--- src/rtl/mem_stage.sv ---
// Memory pipeline stage: single outstanding data-memory access with ack timeout.
// Optional misaligned-access trap enabled by defining MEM_ALIGN_CHECK_EN.
module mem_stage #(
  parameter int unsigned TIMEOUT = 16
) (
  input  logic        clk,
  input  logic        reset,
  input  logic        i_valid,
  input  logic [31:0] i_alu_result,
  input  logic [31:0] i_read_data_2,
  input  logic [4:0]  i_write_register,
  input  logic        i_reg_write,
  input  logic        i_mem_read,
  input  logic        i_mem_write,
  input  logic        i_mem_to_reg,
  output logic        o_stall,
  output logic        o_dmem_req,
  output logic        o_dmem_we,
  output logic [31:0] o_dmem_addr,
  output logic [31:0] o_dmem_wdata,
  input  logic        i_dmem_ack,
  input  logic [31:0] i_dmem_rdata,
  output logic        o_wb_valid,
  output logic        o_wb_reg_write,
  output logic        o_mem_error,
  output logic [31:0] o_wb_data,
  output logic [4:0]  o_wb_register
);

  localparam logic [0:0] IDLE = 1'b0;
  localparam logic [0:0] BUSY = 1'b1;
  localparam logic [7:0] TIMEOUT_CNT = 8'(TIMEOUT);

  logic [0:0]  state;
  logic [7:0]  busy_cnt;
  logic        cap_mem_to_reg;
  logic        cap_reg_write;
  logic [31:0] cap_alu;
  logic        is_mem;
  logic        misaligned;

  assign is_mem  = i_mem_read | i_mem_write;
  assign o_stall = (state == BUSY);

`ifdef MEM_ALIGN_CHECK_EN
  assign misaligned = is_mem & (i_alu_result[1:0] != 2'b00);
`else
  assign misaligned = 1'b0;
`endif

  always_ff @(posedge clk or posedge reset) begin
    if (reset) begin
      state          <= IDLE;
      busy_cnt       <= '0;
      cap_mem_to_reg <= 1'b0;
      cap_reg_write  <= 1'b0;
      cap_alu        <= '0;
      o_dmem_req     <= 1'b0;
      o_dmem_we      <= 1'b0;
      o_dmem_addr    <= '0;
      o_dmem_wdata   <= '0;
      o_wb_valid     <= 1'b0;
      o_wb_reg_write <= 1'b0;
      o_mem_error    <= 1'b0;
      o_wb_data      <= '0;
      o_wb_register  <= '0;
    end else begin
      o_wb_valid     <= 1'b0;
      o_wb_reg_write <= 1'b0;
      o_mem_error    <= 1'b0;
      if (state == IDLE) begin
        if (i_valid) begin
          cap_mem_to_reg <= i_mem_to_reg;
          cap_reg_write  <= i_reg_write & (i_write_register != 5'd0);
          cap_alu        <= i_alu_result;
          o_wb_register  <= i_write_register;
          if (!is_mem || misaligned) begin
            o_wb_valid     <= 1'b1;
            o_wb_data      <= i_alu_result;
            o_wb_reg_write <= !misaligned & i_reg_write & (i_write_register != 5'd0);
            o_mem_error    <= misaligned;
          end else begin
            // a read+write combination is issued as a write
            state        <= BUSY;
            busy_cnt     <= 8'd1;
            o_dmem_req   <= 1'b1;
            o_dmem_we    <= i_mem_write;
            o_dmem_addr  <= i_alu_result;
            o_dmem_wdata <= i_read_data_2;
          end
        end
      end else begin
        // ack wins over timeout when both land in the same cycle
        if (i_dmem_ack) begin
          state          <= IDLE;
          busy_cnt       <= '0;
          o_dmem_req     <= 1'b0;
          o_dmem_we      <= 1'b0;
          o_wb_valid     <= 1'b1;
          o_wb_reg_write <= cap_reg_write;
          o_wb_data      <= cap_mem_to_reg ? i_dmem_rdata : cap_alu;
        end else if (busy_cnt == TIMEOUT_CNT) begin
          state       <= IDLE;
          busy_cnt    <= '0;
          o_dmem_req  <= 1'b0;
          o_dmem_we   <= 1'b0;
          o_wb_valid  <= 1'b1;
          o_mem_error <= 1'b1;
          o_wb_data   <= cap_alu;
        end else begin
          busy_cnt <= busy_cnt + 8'd1;
        end
      end
    end
  end

endmodule

--- config.mk ---
export PLATFORM = asap7
export DESIGN_NAME = mem_stage
export DESIGN_NICKNAME = d
export VERILOG_FILES = /design/src/rtl/mem_stage.sv
export SDC_FILE = /design/constraint.sdc
export NUM_CORES = 1
export LEC_CHECK = 0
export BUFFER_PORTS_ARGS = -buffer_cell BUFx2_ASAP7_75t_R
export CAP_MARGIN = 20
export CORE_ASPECT_RATIO = 1.75
export CORE_MARGIN = 2
export CORE_UTILIZATION = 45
export CORNER = TC
export CTS_BUF_LIST = BUFx4_ASAP7_75t_R BUFx8_ASAP7_75t_R
export DETAILED_ROUTE_END_ITERATION = 8
export MAX_ROUTING_LAYER = M5
export PLACE_DENSITY = 0.71
export SETUP_SLACK_MARGIN = 5.0
export SLEW_MARGIN = 10
export SYNTH_ARGS = -nofsm -noshare
export SYNTH_HDL_FRONTEND = slang
export SYNTH_SLANG_ARGS = --single-unit
--- constraint.sdc ---
# times in ps, capacitances in fF
create_clock -name clk -period 660 [get_ports clk]
set_clock_uncertainty 5 [all_clocks]
set_input_delay 99 -clock clk [delete_from_list [all_inputs] [get_ports clk]]
set_output_delay 99 -clock clk [all_outputs]
set_load 1 [all_outputs]
--- asap7_excerpts/config.mk ---
# From asap7/config.mk (excerpt)
# The design's config.mk overrides what is set with ?=.
export DONT_USE_CELLS          = *x1p*_ASAP7* *xp*_ASAP7*
export DONT_USE_CELLS          += SDF* ICG*
export IO_PLACER_H             ?= M4
export IO_PLACER_V             ?= M5
export PLACE_DENSITY ?= 0.60
export MIN_ROUTING_LAYER       ?= M2
export MIN_CLK_ROUTING_LAYER   ?= M4
export MAX_ROUTING_LAYER       ?= M7
--- asap7_excerpts/tech.lef ---
# From asap7/lef/asap7_tech_1x_201209.lef (excerpt)
LAYER M2
  TYPE ROUTING ;
  DIRECTION HORIZONTAL ;
  WIDTH 0.018 ;
  PITCH 0.045 0.036 ;
END M2
LAYER M3
  TYPE ROUTING ;
  DIRECTION VERTICAL ;
  PITCH 0.036 ;
  WIDTH 0.018 ;
END M3
LAYER M4
  TYPE ROUTING ;
  DIRECTION HORIZONTAL ;
  PITCH 0.048 ;
  WIDTH 0.024 ;
END M4
LAYER M5
  TYPE ROUTING ;
  DIRECTION VERTICAL ;
  PITCH 0.048 ;
  WIDTH 0.024 ;
END M5
LAYER M6
  TYPE ROUTING ;
  DIRECTION HORIZONTAL ;
  PITCH 0.064 ;
  WIDTH 0.032 ;
END M6
LAYER M7
  TYPE ROUTING ;
  DIRECTION VERTICAL ;
  PITCH 0.064 ;
  WIDTH 0.032 ;
  TYPE ROUTING ;
  DIRECTION VERTICAL ;
END M7
# From asap7/lef/asap7sc7p5t_28_R_1x_220121a.lef (excerpt)
SITE asap7sc7p5t
  CLASS CORE ;
  SIZE 0.054 BY 0.270 ;
END asap7sc7p5t
--- asap7_excerpts/setRC.tcl ---
# From asap7/setRC.tcl (excerpt)
# kohm/um and fF/um, for estimates until the routed wires are extracted.
set_layer_rc -layer M2 -resistance 4.62311E-02 -capacitance 1.84542E-01
set_layer_rc -layer M3 -resistance 3.63251E-02 -capacitance 1.53955E-01
set_layer_rc -layer M4 -resistance 2.03083E-02 -capacitance 1.89434E-01
set_layer_rc -layer M5 -resistance 1.93005E-02 -capacitance 1.71593E-01
set_layer_rc -layer M6 -resistance 1.18619E-02 -capacitance 1.76146E-01
set_layer_rc -layer M7 -resistance 1.25311E-02 -capacitance 1.47030E-01
set_wire_rc -signal -resistance 3.23151E-02 -capacitance 1.73323E-01
set_wire_rc -clock -resistance 5.13971E-02 -capacitance 1.44549E-01
--- asap7_excerpts/cells.lib ---
/* Excerpt of the cell library that the flow read, with its values unchanged. Cells: for some kinds
   of gate, the type with the most total area after synthesis of the first run. Some cells of the
   worst setup path after layout of the first run are included. Delay tables are given for some arcs
   of that path. Units and nominal conditions, the same in each file, are given once. Other cells,
   attributes and tables are omitted. */
/* asap7/lib/NLDM/asap7sc7p5t_AO_RVT_TT_nldm_211120.lib.gz */
library (asap7sc7p5t_AO_RVT_TT_nldm_211120) {
  delay_model : table_lookup;
  capacitive_load_unit (1,ff);
  leakage_power_unit : "1pW";
  time_unit : "1ps";
  voltage_unit : "1V";
  nom_temperature : 25;
  nom_voltage : 0.7;
  operating_conditions (PVT_0P7V_25C) {
    process : 1;
    temperature : 25;
    voltage : 0.7;
  }
  cell (AO221x1_ASAP7_75t_R) {
    area : 0.1458;
    leakage_power () {
      value : 116.07;
    }
    pin (Y) {
      direction : output;
      function : "(A1 * A2) + (B1 * B2) + (C)";
      max_capacitance : 46.08;
    }
    pin (A1) {
      direction : input;
      capacitance : 0.47191;
    }
    pin (A2) {
      direction : input;
      capacitance : 0.437606;
    }
    pin (B1) {
      direction : input;
      capacitance : 0.517836;
    }
    pin (B2) {
      direction : input;
      capacitance : 0.484954;
    }
    pin (C) {
      direction : input;
      capacitance : 0.481658;
    }
  }
}
/* asap7/lib/NLDM/asap7sc7p5t_INVBUF_RVT_TT_nldm_220122.lib.gz */
library (asap7sc7p5t_INVBUF_RVT_TT_nldm_211120) {
  lu_table_template (delay_template_7x7_x1) {
    variable_1 : input_net_transition;
    variable_2 : total_output_net_capacitance;
  }
  cell (BUFx2_ASAP7_75t_R) {
    area : 0.0729;
    pin (Y) {
      direction : output;
      function : "A";
      max_capacitance : 92.16;
      timing () {
        related_pin : "A";
        timing_sense : positive_unate;
        timing_type : combinational;
        cell_fall (delay_template_7x7_x1) {
          index_1 ("5, 10, 20, 40, 80, 160, 320");
          index_2 ("1.44, 2.88, 5.76, 11.52, 23.04, 46.08, 92.16");
          values ( \
            "18.469, 21.5177, 26.7805, 36.4587, 55.2937, 92.8053, 167.651", \
            "20.1543, 23.2247, 28.4881, 38.1668, 57.0363, 94.5265, 169.396", \
            "23.8343, 26.8191, 32.0155, 41.7962, 60.6564, 98.2173, 173.081", \
            "30.2713, 33.4216, 38.7057, 48.4234, 67.1997, 104.667, 179.54", \
            "39.1506, 42.5447, 48.1008, 57.9234, 76.8625, 114.324, 189.127", \
            "51.4428, 55.2048, 61.1634, 71.2342, 90.1515, 127.804, 202.553", \
            "67.8243, 72.1925, 78.8022, 89.4095, 108.375, 145.638, 220.33" \
          );
        }
      }
    }
    pin (A) {
      direction : input;
      capacitance : 0.534279;
    }
  }
  cell (INVx1_ASAP7_75t_R) {
    area : 0.04374;
    leakage_power () {
      value : 51.1588;
    }
    pin (Y) {
      direction : output;
      function : "!A";
      max_capacitance : 46.08;
    }
    pin (A) {
      direction : input;
      capacitance : 0.619928;
    }
  }
}
/* asap7/lib/NLDM/asap7sc7p5t_OA_RVT_TT_nldm_211120.lib.gz */
library (asap7sc7p5t_OA_RVT_TT_nldm_211120) {
  cell (OA21x2_ASAP7_75t_R) {
    area : 0.10206;
    leakage_power () {
      value : 177.822;
    }
    pin (Y) {
      direction : output;
      function : "(A1 * B) + (A2 * B)";
      max_capacitance : 92.16;
    }
    pin (A1) {
      direction : input;
      capacitance : 0.554684;
    }
    pin (A2) {
      direction : input;
      capacitance : 0.584891;
    }
    pin (B) {
      direction : input;
      capacitance : 0.572654;
    }
  }
}
/* asap7/lib/NLDM/asap7sc7p5t_SEQ_RVT_TT_nldm_220123.lib */
library (asap7sc7p5t_SEQ_RVT_TT_nldm_220123) {
  lu_table_template (delay_template_7x7) {
    variable_1 : input_net_transition;
    variable_2 : total_output_net_capacitance;
  }
  cell (DFFASRHQNx1_ASAP7_75t_R) {
    area : 0.37908;
    leakage_power () {
      value : 288.555;
    }
    pin (QN) {
      direction : output;
      function : "IQN";
      max_capacitance : 46.08;
      timing () {
        related_pin : "CLK";
        timing_sense : non_unate;
        timing_type : rising_edge;
        cell_rise (delay_template_7x7) {
          index_1 ("5, 10, 20, 40, 80, 160, 320");
          index_2 ("0.72, 1.44, 2.88, 5.76, 11.52, 23.04, 46.08");
          values ( \
            "51.286, 56.4726, 65.0016, 79.1087, 103.387, 149.391, 240.437", \
            "53.0107, 58.1956, 66.7304, 80.8384, 105.117, 151.12, 242.151", \
            "56.3661, 61.5683, 70.0939, 84.197, 108.496, 154.343, 245.679", \
            "61.9452, 67.1315, 75.668, 89.7751, 114.05, 160.054, 251.087", \
            "69.8395, 75.034, 83.5705, 97.6775, 121.97, 167.944, 259.157", \
            "80.5917, 85.7686, 94.3048, 108.414, 132.658, 178.637, 269.669", \
            "94.6007, 99.7828, 108.309, 122.414, 146.703, 192.672, 283.54" \
          );
        }
      }
    }
    pin (CLK) {
      direction : input;
      capacitance : 0.462899;
    }
    pin (D) {
      direction : input;
      capacitance : 0.561679;
    }
    pin (RESETN) {
      direction : input;
      capacitance : 0.73979;
    }
    pin (SETN) {
      direction : input;
      capacitance : 1.07945;
    }
    ff (IQN,IQNN) {
      clear : "!SETN";
      clocked_on : "CLK";
      next_state : "!D";
      preset : "!RESETN";
    }
  }
}
/* asap7/lib/NLDM/asap7sc7p5t_SIMPLE_RVT_TT_nldm_211120.lib.gz */
library (asap7sc7p5t_SIMPLE_RVT_TT_nldm_211120) {
  cell (OR3x1_ASAP7_75t_R) {
    area : 0.08748;
    leakage_power () {
      value : 98.7865;
    }
    pin (Y) {
      direction : output;
      function : "(A) + (B) + (C)";
      max_capacitance : 46.08;
    }
    pin (A) {
      direction : input;
      capacitance : 0.591509;
    }
    pin (B) {
      direction : input;
      capacitance : 0.553062;
    }
    pin (C) {
      direction : input;
      capacitance : 0.553348;
    }
  }
}
Word-level counts from Yosys, hierarchy flattened
Cells that the tools add are included.

operators by class
  $add $sub $neg = 1
  equality and inequality tests = 3
  mux-type cells = 35
  bitwise logic cells = 3
  reductions and logical operators = 8

operators by type and width
  cell                                           count
  two-way mux 32 bit                             6
  two-way mux 8 bit                              5
  two-way mux 1 bit                              24
  AND reduction 3 bit                            3
  adder 8 x 1 -> 8 bit, second input constant    1
  == test 8 x 5 -> 1 bit, second input constant  1
  nonzero test 5 bit                             1
  AND reduction 2 bit                            2
  nonzero test 2 bit                             2
  != test 3 x 2 -> 1 bit, second input constant  1
  != test 2 bit, second input constant           1
  AND 1 bit                                      1
  inverter 1 bit                                 1
  OR 1 bit                                       1

word-level totals
  bits in registers = 149
  bits of input ports = 109
  logic and storage cells = 64

Depth between registers and ports, before layout
Gate-level depths: netlist of the first run.

  depth after elaboration = 5
  gate-level depth with buffers = 6
  depth with buffers taken out = 4

Worst setup path after synthesis of the first run
No wires, ideal clock.

  path type = input-to-reg
  from = in i_dmem_ack
  to = reg o_wb_data[28]
  data arrival time = 239.3 ps
  setup slack = 394.3 ps
  cell stages on the path = 5
  path buffers = 1
  cell sequence = INVx1 -> OR2x2 -> BUFx2 -> OA211x2 -> AO221x1

on the way
  cells in the longest elaborated chain, start to end = 2

RTL lines
  item                                                                           line  RTL
  start, declared                                                                21    input logic i_dmem_ack,
  != test 3 x 2 -> 1 bit (no source line) or two-way mux 32 bit (tied branches)  n/a
  AND reduction 3 bit (no source line) or two-way mux 32 bit (tied branches)     n/a
  end signal, assigned                                                           79    o_wb_data <= i_alu_result;
  end signal, assigned                                                           101   o_wb_data <= cap_mem_to_reg ? i_dmem_rdata : cap_alu;
  end signal, assigned                                                           109   o_wb_data <= cap_alu;
  end, declared                                                                  26    output logic [31:0] o_wb_data,

Several ways; a longest one is shown, not always the timed one.
A chain may end at the register's enable or synchronous reset.

Final worst setup path of the first run
  from = reg state, in the netlist o_stall
  to = out o_stall

RTL lines
  item                    line  RTL
  start, declared         34    logic [0:0] state;
  start signal, assigned  53    state <= IDLE;
  start signal, assigned  84    state <= BUSY;
  start signal, assigned  95    state <= IDLE;
  end, declared           16    output logic o_stall,

No word-level cell between the ends.

Use of the excerpt's cells after synthesis of the first run
instances and area
  cell                           count  area (µm²)
  DFFASRHQNx1                    149    56.483
  OA21x2                         104    10.614
  OR3x1                          67     5.861
  INVx1                          117    5.118
  AO221x1                        32     4.666
  BUFx2                          54     3.937
  types not in the excerpt (20)  186    19.173
  all cells                      709    105.851

Cell delays on the worst setup path of the routed design of the first run
With extracted wires. A load is pins plus wire; the timer also models wire resistance, so a delay can differ from the table's value at that load.

launch
  path type = reg-to-output
  launch clock arrival = 79.4 ps

arcs
  cell         timing arc  edge in and out  input wire delay (ps)  slew at the input (ps)  load (fF)  arc delay (ps)
  DFFASRHQNx1  CLK -> QN   rise -> rise     0.0                    16.5                    14.91      119.4
  INVx1        A -> Y      rise -> fall     2.6                    147.0                   10.46      82.0
  BUFx2        A -> Y      fall -> fall     1.8                    109.8                   1.42       43.6

end of the path
  data arrival time = 329.0 ps
  required time = 556.0 ps
  setup slack = 227.0 ps

==> metrics.yaml, run 1 <==
synth-seq-cells: 149
r2r_cells: 4
area.growth.synth_to_final_pct: 26.02
layout_common_cells: "BUFx2, DFFASRHQNx1, TIEHIx1"
max_stage_delay_ps: 119
ys_warn_count: 1
peakVddDrop_mv: 1.869
cts_tree: "done"
die_h_um: 24.29
synthSimpleGateAreaFrac: 0.1376
synth_xor_area_frac: 0.004545
grt_setup_unrepaired: "false"
vias: 8006
finalMaxSlewViolations: 0
cp-start-kind: "register"
io_pins: 216
slowest_stage: "DFFASRHQNx1"
synth_area_per_cell_um2: 0.1493
crit_arrival_ps: 329
grt_pass1_vias: 7268
yosysSeqAreaShare: 0.5336
dieWidth_um: 15.59
max_freq_mhz: 2310
setup_viol: 0
power.density_nw_per_um2: 7270
ctsHoldBuffers: 0
post-cts-setup-buffer-count: 0
dpl_cell_area_um2: 128.7
finish.utilization: 0.5804
place.gp.congestion: 0.5803
wl_m4_um: 378
hpwl_um: 1941
layout.cells.non_filler: 1203
post-place-cells: 1170
root_buffer: "BUFx4"
numPortBuffers: 215
finalWirelength_um: 2735
drt_first_pass_iters: 4
status: "finished, final reports clean"
syn_inst: 709
synth_comb_area_leader: "compound AO/OA/AOI/OAI gates"
crit_start: "o_stall"
worst-slew-pin-transition_ps: 261.3
min_path_type: "input pin to asynchronous set/reset pin"
path_delay_family: "buffers and inverters"
worst_r2r_startpoint: "o_stall"
antenna_cells: 0
drtAntennaViolNets: 0
endpoint_kind: "output pin"
yosysUniqueCellTypes: 26
clk_latency_ps: 81
required_ps: 556
grt_overflow: 0
cts_sinks: 149
clk_pin_slew_worst_paths_ps: 16
fin_nets: 1151
cts_max_level: 4
stdcell_area_um2: 133.4
clk_path_buf_depth: 2
path_max_fanout: 18
fin_setup_tns_ps: 0
max-cap-violations: 0
hold_violations: 0
layout-drive-gt1-share: 0.3896
wl_m3_um: 1274
final_common_cell: "BUFx2"
critical_path_class: "register to output pin"
viasPerCell: 6.655
track_usage: 0.1128
worstPathCellList: "INVx1 -> BUFx2"
path_buf_inv: 2
core_area_um2: 229.8
rr_endpoint: "o_dmem_addr[12]"
m2_length_um: 909
rows: 74
p_leak_nw: 85.98
fin_crit_ps: 433.0
top_layer_used: "M5"
slew_headroom: 0.1835
grt_max_degree: 138
reg2reg_slack_ps: 267
cts_resized: 0
synth_adder_area_share: 0
die_area_um2: 378.7
drt_iter0_drc: 254
syn-cell-area_um2: 105.9
synth_compound_area_frac: 0.2320
start_util: 0.4606
fin_crit_sh: 0.6560
routedWlPerCell_um: 2.273
cts_buffers: 17
drc: 0
grt_pass1_wl_um: 4092
## worst register-to-register path, stage delays in order (launching register included)
cell         delay, ps
DFFASRHQNx1        116
NAND2x1             51
BUFx6f              79
OR3x1              103
OA21x2              22
## metal layers
metal	GRT usage	up-vias
M4	0.05626	114
M7	-	-
M6	-	0
M1	-	2918
M2	0.1692	4443
M5	0.03836	0
M3	0.1647	531
## worst max path at each step
stage	slack, ps	to	cells after the start
5_1_grt	207	o_stall	2
3_5_place_dp	241	o_dmem_addr[18]	5
2_1_floorplan	152	busy_cnt[0]	1
3_3_place_gp	241	o_dmem_addr[18]	5
4_1_cts	222	o_stall	2
6_report	227	o_stall	2
## cell usage after synthesis
cell	count	area [um2]
AND2x2	4	0.3499
OAI21x1	35	4.082
AO21x1	7	0.6124
AOI21x1	1	0.1166
TIEHIx1	1	0.04374
OR5x1	2	0.2333
OA211x2	33	3.849
OR2x2	7	0.6124
OR4x1	2	0.2041
XNOR2x2	3	0.4811
NOR2x1	3	0.2624
BUFx4f	2	0.2333
AND3x1	35	3.062
DFFASRHQNx1	149	56.48
AO31x2	1	0.2333
OR3x1	67	5.861
NAND2x1	39	3.412
OA21x2	104	10.61
AOI22x1	1	0.1458
BUFx6f	3	0.4374
AO32x1	2	0.2333
INVx1	117	5.118
AND4x1	4	0.4082
BUFx2	54	3.937
AO221x1	32	4.666
NOR3x1	1	0.1604
## cells by family after synthesis
logic type | count (synthesis)
AOI/OAI and AO/OA | 216
xor gates and xnor gates | 3
buffers and inverters | 176
DFF | 149
other | 1
and+or+nand+nor | 164
## layout make-up
class                           instances  area, um2
Fill cell                            1243      96.42
Sequential cell                       149      56.48
Multi-Input combinational cell        383      39.60
Timing Repair Buffer                  225      17.01
Tie cell                              149      6.517
Inverter                              117      5.176
Tap cell                              148      4.316
Clock buffer                           22      3.630
Clock inverter                         10     0.6561
## through the flow
| stage | hold WS [ps] | setup slack (ps) | power [W] |
|---|---|---|---|
| 6_report | 33.95 | 227.0 | 0.0009697 |
| 4_1_cts | 32.10 | 221.8 | 0.0009757 |
| 3_3_place_gp | 65.66 | 241.2 | 0.0007680 |
| 3_5_place_dp | 65.38 | 241.4 | 0.0007709 |
| 2_1_floorplan | 62.86 | 152.1 | 0.0006620 |
| 5_1_grt | 27.29 | 206.9 | 0.001007 |
## power breakdown
group | internal (W) | switching [W]
clock network | 0.000109 | 0.0000970
registers | 0.000367 | 0.0000417
logic | 0.000184 | 0.000171
total | 0.000660 | 0.000310
No activity file was read; power rests on OpenSTA's default activity.
==> inputs of run 2 (changes only) <==
--- a/config.mk
+++ b/config.mk
@@ -5,6 +5,7 @@
 export SDC_FILE = /design/constraint.sdc
 export NUM_CORES = 1
 export LEC_CHECK = 0
+export ABC_AREA = 1
 export BUFFER_PORTS_ARGS = -buffer_cell BUFx2_ASAP7_75t_R
 export CAP_MARGIN = 20
 export CORE_ASPECT_RATIO = 1.75
@@ -14,7 +15,7 @@
 export CTS_BUF_LIST = BUFx4_ASAP7_75t_R BUFx8_ASAP7_75t_R
 export DETAILED_ROUTE_END_ITERATION = 8
 export MAX_ROUTING_LAYER = M5
-export PLACE_DENSITY = 0.71
+export PLACE_DENSITY = 0.7
 export SETUP_SLACK_MARGIN = 5.0
 export SLEW_MARGIN = 10
 export SYNTH_ARGS = -nofsm -noshare
==> constraint.sdc (replaced) <==
# times in ps, capacitances in fF
create_clock -name clk -period 440 [get_ports clk]
set_clock_uncertainty 5 [all_clocks]
set_input_delay 66 -clock clk [delete_from_list [all_inputs] [get_ports clk]]
set_output_delay 66 -clock clk [all_outputs]
set_load 1 [all_outputs]
==> metrics.yaml, run 2 <==
synth_area_leaders: "DFFASRHQNx1, NAND2x1, AO21x1"
area.growth.synth_to_final_pct: 26.62
peakVddDrop_mv: 2.376  # +27%
cts_buffers: 17  # unchanged
die_area_um2: 401.4  # +6.0%
syn-cell-area_um2: 113.9  # +7.6%
critical_path_class: "register to register"
required_ps: 494  # -62 ps
finalWirelength_um: 2648  # -3.2%
finalMaxSlewViolations: 0  # unchanged
antenna_cells: 0  # unchanged
hold_violations: 0  # unchanged
hold_depth: 2
grt_pass1_vias: 7642  # +5.1%
slew_headroom: 0.3388  # +0.1553
drt_first_pass_iters: 4  # unchanged
grt_max_degree: 78  # -43%
post-cts-setup-buffer-count: 0  # unchanged
r2r_cells: 6  # +2
grt_overflow: 0  # unchanged
synthTopCellsByCount: "DFFASRHQNx1, INVx1, NAND2x1, AO21x1, NOR2x1"
drt_iter0_drc: 180  # -29%
yosysSeqAreaShare: 0.4958  # -0.03783
fin_setup_tns_ps: 0  # unchanged
yosysUniqueCellTypes: 26  # unchanged
cp-start-kind: "register"
grt_setup_unrepaired: "false"
post-place-cells: 1300  # +11%
io_pins: 216  # unchanged
power.density_nw_per_um2: 8944  # +23%
fin_crit_sh: 0.8044
worst-slew-pin-transition_ps: 211.6  # -49.68 ps
fin_crit_ps: 353.9
max_freq_mhz: 2825
hpwl_um: 2029  # +4.5%
viasPerCell: 6.055  # -9.0%
core_area_um2: 248.1  # +8.0%
vias: 8199  # +2.4%
crit_arrival_ps: 408  # +79 ps
cts_tree: "done"
synth.most_common_cell: "DFFASRHQNx1"
ys.flop_type: "DFFASRHQNx1"
die_h_um: 25.05  # +3.1%
path_max_fanout: 61  # +43
root_buffer: "BUFx4"
clk_path_buf_depth: 2  # unchanged
routedWlPerCell_um: 1.956  # -14%
synth_top_area_frac: 0.4958  # -0.03783
final_common_cell: "BUFx2"
syn_inst: 815  # +15%
cts_max_level: 4  # unchanged
max-cap-violations: 0  # unchanged
setup_viol: 0  # unchanged
rows: 77  # +4.1%
numPortBuffers: 215  # unchanged
synth-seq-cells: 149  # unchanged
layout_common_cells: "BUFx2, DFFASRHQNx1, TIEHIx1"
fin_nets: 1298  # +13%
synth_area_per_cell_um2: 0.1398  # -6.4%
drtAntennaViolNets: 0  # unchanged
drc: 0  # unchanged
cts_sinks: 149  # unchanged
start_util: 0.4592  # -0.001415
p_leak_nw: 89.50  # +4.1%
status: "finished, final reports clean"
synth_top_area_cell: "DFFASRHQNx1"
clk_latency_ps: 81  # about the same
clk_pin_slew_worst_paths_ps: 16  # about the same
cts_resized: 0  # unchanged
track_usage: 0.1059  # -0.006899
endpoint_kind: "register"
ctsHoldBuffers: 4  # +4
async_flop_share: 1.000  # unchanged
grt_pass1_wl_um: 4116  # +0.59%
place.gp.congestion: 0.6097  # +5.1%
layout-drive-gt1-share: 0.2850  # -0.1046
min_path_type: "input pin to register"
dieWidth_um: 16.03  # +2.8%
layout.cells.non_filler: 1354  # +13%
ys_warn_count: 1  # unchanged
## run 2: through the flow
| stage | area [um2] | utilization | hold WS (ps) | setup slack, ps | power [W] |
|---|---|---|---|---|---|
| 6_report | 144.3 | 0.5814 | 6.331 | 86.06 | 0.001290 |
| 5_1_grt | 144.3 | 0.5814 | 0.05044 | 71.15 | 0.001344 |
| 4_1_cts | 142.8 | 0.5755 | 0.4805 | 92.45 | 0.001300 |
| 3_5_place_dp | 138.3 | 0.5575 | 52.54 | 80.48 | 0.0009928 |
| 3_3_place_gp | 138.3 | 0.5575 | 52.12 | 81.18 | 0.0009886 |
| 2_1_floorplan | 120.4 | - | 50.16 | 175.7 | 0.0008541 |
## run 2: power breakdown
| group | switching, W | internal (W) | total (W) | leakage, nW |
|---|---|---|---|---|
| clock | 0.000146 | 0.000160 | 0.000307 | 5.47 |
| sequential | 0.0000398 | 0.000460 | 0.000500 | 25.2 |
| combinational | 0.000275 | 0.000209 | 0.000484 | 58.8 |
| total | 0.000461 | 0.000830 | 0.00129 | 89.5 |
## run 2: cells by family (layout without fill, tap and decap cells)
kind of cell / after synthesis / after routing / synth area share
other: 1 / 149 / 0.0003839
and+or+nand+nor: 296 / 296 / 0.2465
buffers and inverters: 179 / 416 / 0.08677
xor gates and xnor gates: 4 / 4 / 0.005631
DFF: 149 / 149 / 0.4958
AOI/OAI and AO/OA: 186 / 186 / 0.1650
## run 2: layer usage
layer | GRT usage | routed length, um | vias up | part of all wire
M1 | - | - | 3152 | -
M2 | 0.1583 | 923 | 4425 | 0.35
M3 | 0.1600 | 1248 | 489 | 0.47
M4 | 0.05008 | 333 | 133 | 0.13
M5 | 0.03180 | 143 | 0 | 0.054
M6 | - | 0 | 0 | 0
M7 | - | 0 | - | 0
## run 2: final timing paths
check | from | end | slack, ps
worst max-delay path | o_stall | cap_reg_write | 86
worst min-delay path | i_alu_result[24] | cap_alu[24] | 6
worst max register to register | o_stall | cap_reg_write | 86
worst min register to register | o_dmem_req | o_dmem_req | 52
max in group asynchronous | reset | o_dmem_addr[14] | 310
min in group asynchronous | reset | o_dmem_wdata[10] | 8
## run 2: final cells by class
class	count	area [um2]
Clock buffer	21	3.528
Clock inverter	9	0.6561
Fill cell	1290	103.9
Inverter	129	5.774
Multi-Input combinational cell	486	47.52
Sequential cell	149	56.48
Tap cell	154	4.491
Tie cell	149	6.517
Timing Repair Buffer	257	19.29
## run 2: worst max-delay path: stages, from the launching register on
cell and delay (ps):
DFFASRHQNx1 61, BUFx3 34, AND2x4 26, BUFx3 73, INVx1 66, AND2x2 39
AOI21x1 12
==> inputs of run 3 (changes only) <==
--- a/config.mk
+++ b/config.mk
@@ -5,7 +5,7 @@
 export SDC_FILE = /design/constraint.sdc
 export NUM_CORES = 1
 export LEC_CHECK = 0
-export ABC_AREA = 1
+export ABC_AREA = 0
 export BUFFER_PORTS_ARGS = -buffer_cell BUFx2_ASAP7_75t_R
 export CAP_MARGIN = 20
 export CORE_ASPECT_RATIO = 1.75
@@ -15,7 +15,7 @@
 export CTS_BUF_LIST = BUFx4_ASAP7_75t_R BUFx8_ASAP7_75t_R
 export DETAILED_ROUTE_END_ITERATION = 8
 export MAX_ROUTING_LAYER = M5
-export PLACE_DENSITY = 0.7
+export PLACE_DENSITY = 0.71
 export SETUP_SLACK_MARGIN = 5.0
 export SLEW_MARGIN = 10
 export SYNTH_ARGS = -nofsm -noshare
==> constraint.sdc (replaced) <==
# times in ps, capacitances in fF
create_clock -name clk -period 338 [get_ports clk]
set_clock_uncertainty 5 [all_clocks]
set_input_delay 50.7 -clock clk [delete_from_list [all_inputs] [get_ports clk]]
set_output_delay 50.7 -clock clk [all_outputs]
set_load 1 [all_outputs]
==> metrics.yaml, run 3 (synthesized netlist as in run 1, its figures left out) <==
status: "finished, final reports clean"
path_delay_family: "buffers and inverters"
power.density_nw_per_um2: 13710  # +53%
min_path_type: "input pin to register"
clk_latency_ps: 80  # about the same
p_leak_nw: 91.97  # +2.8%
clk_path_buf_depth: 2  # unchanged
grt_setup_unrepaired: "false"
die_h_um: 24.29  # -3.0%
numPortBuffers: 215  # unchanged
fin_crit_ps: 311.4
path_max_fanout: 34  # -44%
drtAntennaViolNets: 0  # unchanged
root_buffer: "BUFx4"
layout.cells.non_filler: 1277  # -5.7%
fin_nets: 1229  # -5.3%
grt_pass1_vias: 7508  # -1.8%
vias: 8416  # +2.6%
place.gp.congestion: 0.5982  # -1.9%
r2r_cells: 4  # -2
hold_depth: 3  # +1
worstPathCellList: "INVx1 -> BUFx4f -> BUFx2"
max_stage_delay_ps: 74  # about the same
clk_pin_slew_worst_paths_ps: 16  # about the same
path_buf_inv: 3  # unchanged
grt_max_degree: 65  # -17%
drc: 0  # unchanged
hold_violations: 0  # unchanged
crit_cells: 3  # -3
finish.utilization: 0.6055  # +0.02409
fin_hold_ws_ps: 7.053  # +0.7221 ps
area.growth.synth_to_final_pct: 31.46
endpoint_kind: "output pin"
hpwl_um: 2006  # -1.1%
cts_buffers: 17  # unchanged
start_util: 0.4606  # +0.001415
grt_pass1_wl_um: 4195  # +1.9%
critical_path_class: "register to output pin"
layout-drive-gt1-share: 0.4296  # +0.1446
max-cap-violations: 0  # unchanged
drt_first_pass_iters: 4  # unchanged
viasPerCell: 6.590  # +8.8%
multi_input_area_um2: 39.60  # -17%
final_common_cell: "BUFx2"
fin_crit_sh: 0.9214
finalMaxSlewViolations: 0  # unchanged
worst-slew-pin-transition_ps: 146.0  # -65.59 ps
io_pins: 216  # unchanged
track_usage: 0.1155  # +0.009571
slew_headroom: 0.5437  # +0.2050
rows: 74  # -3.9%
peakVddDrop_mv: 3.531  # +49%
die_area_um2: 378.7  # -5.7%
routedWlPerCell_um: 2.197  # +12%
crit_arrival_ps: 256  # -152 ps
post-place-cells: 1181  # -9.2%
finalWirelength_um: 2805  # +5.9%
cts_sinks: 149  # unchanged
cts_tree: "done"
required_ps: 282  # -211 ps
post-cts-setup-buffer-count: 0  # unchanged
layout_common_cells: "BUFx2, DFFASRHQNx1, TIEHIx1"
fin_setup_tns_ps: 0  # unchanged
cp-start-kind: "register"
seqCellArea_um2: 56.48  # unchanged
dieWidth_um: 15.59  # -2.7%
nFillCells: 1203  # -6.7%
drt_iter0_drc: 179  # -0.56%
setup_viol: 0  # unchanged
slowest_stage: "DFFASRHQNx1"
max_freq_mhz: 3211
core_area_um2: 229.8  # -7.4%
grt_overflow: 0  # unchanged
antenna_cells: 0  # unchanged
cts_max_level: 4  # unchanged
run 3: cell count changes in the layout (fill, tap and decap cells not counted), moves of 34 or more:
cell | previous run | this run
AO21x1 | 101 | 7
BUFx2 | 239 | 283
OA21x2 | 3 | 104
OR3x1 | 3 | 67
AND3x1 | 69 | 35
NOR2x1 | 70 | 3
NAND2x1 | 106 | 39
run 3: where the power goes:
group          switching (W)  internal, W
sequential         0.0000735     0.000717
combinational       0.000345     0.000372
clock               0.000177     0.000223
total               0.000596      0.00131
run 3: worst register-to-register path, stage delays in order, from the launching register on:
cell         delay, ps
DFFASRHQNx1         82
NAND2x1             24
OR5x1               38
OA21x2              70
AO221x1             54
run 3: timing repair:
action / CTS / global route
resized for setup: 0 / 1
endpoints found under the hold margin: 67 / 30
setup endpoints to repair: 0 / 1
hold buffers: 38 / 30
run 3: per-layer routing:
metal  part of all wire  GRT usage  vias to the layer above  wire (um)
M7                    0          -                        -          0
M6                    0          -                        0          0
M5                0.060    0.03846                        0        168
M4                 0.13    0.04861                      119        357
M3                 0.47     0.1714                      582       1310
M2                 0.35     0.1788                     4645        968
M1                    -          -                     3070          -
run 3: layout make-up:
type	instances	share of cell area
timing repair buffer	303	0.1644
clock inverter	5	0.002200
sequential	149	0.4059
multi-input combinational	383	0.2846
tap	148	0.03101
tie	149	0.04684
inverter	117	0.03720
clock buffer	23	0.02787
run 3: worst paths after layout:
| kind | startpoint | to | slack (ps) |
|---|---|---|---|
| worst max-delay path | o_stall | o_stall | 27 |
| worst min-delay path | i_read_data_2[21] | o_dmem_wdata[21] | 7 |
| worst max register to register | busy_cnt[1] | o_wb_data[24] | 45 |
| worst min register to register | o_dmem_req | o_dmem_req | 65 |
| max in group asynchronous | reset | o_dmem_addr[11] | 214 |
| min in group asynchronous | reset | o_dmem_wdata[25] | 14 |
run 3: stage by stage:
stage	instance area [um2]	setup WS (ps)	power, W
final	139.2	26.56	0.001908
after global routing	139.2	8.368	0.001985
after CTS	136.9	9.984	0.001918
after detailed placement	130.0	44.96	0.001511
after global placement	130.0	48.90	0.001506
after floorplan	112.3	79.64	0.001290
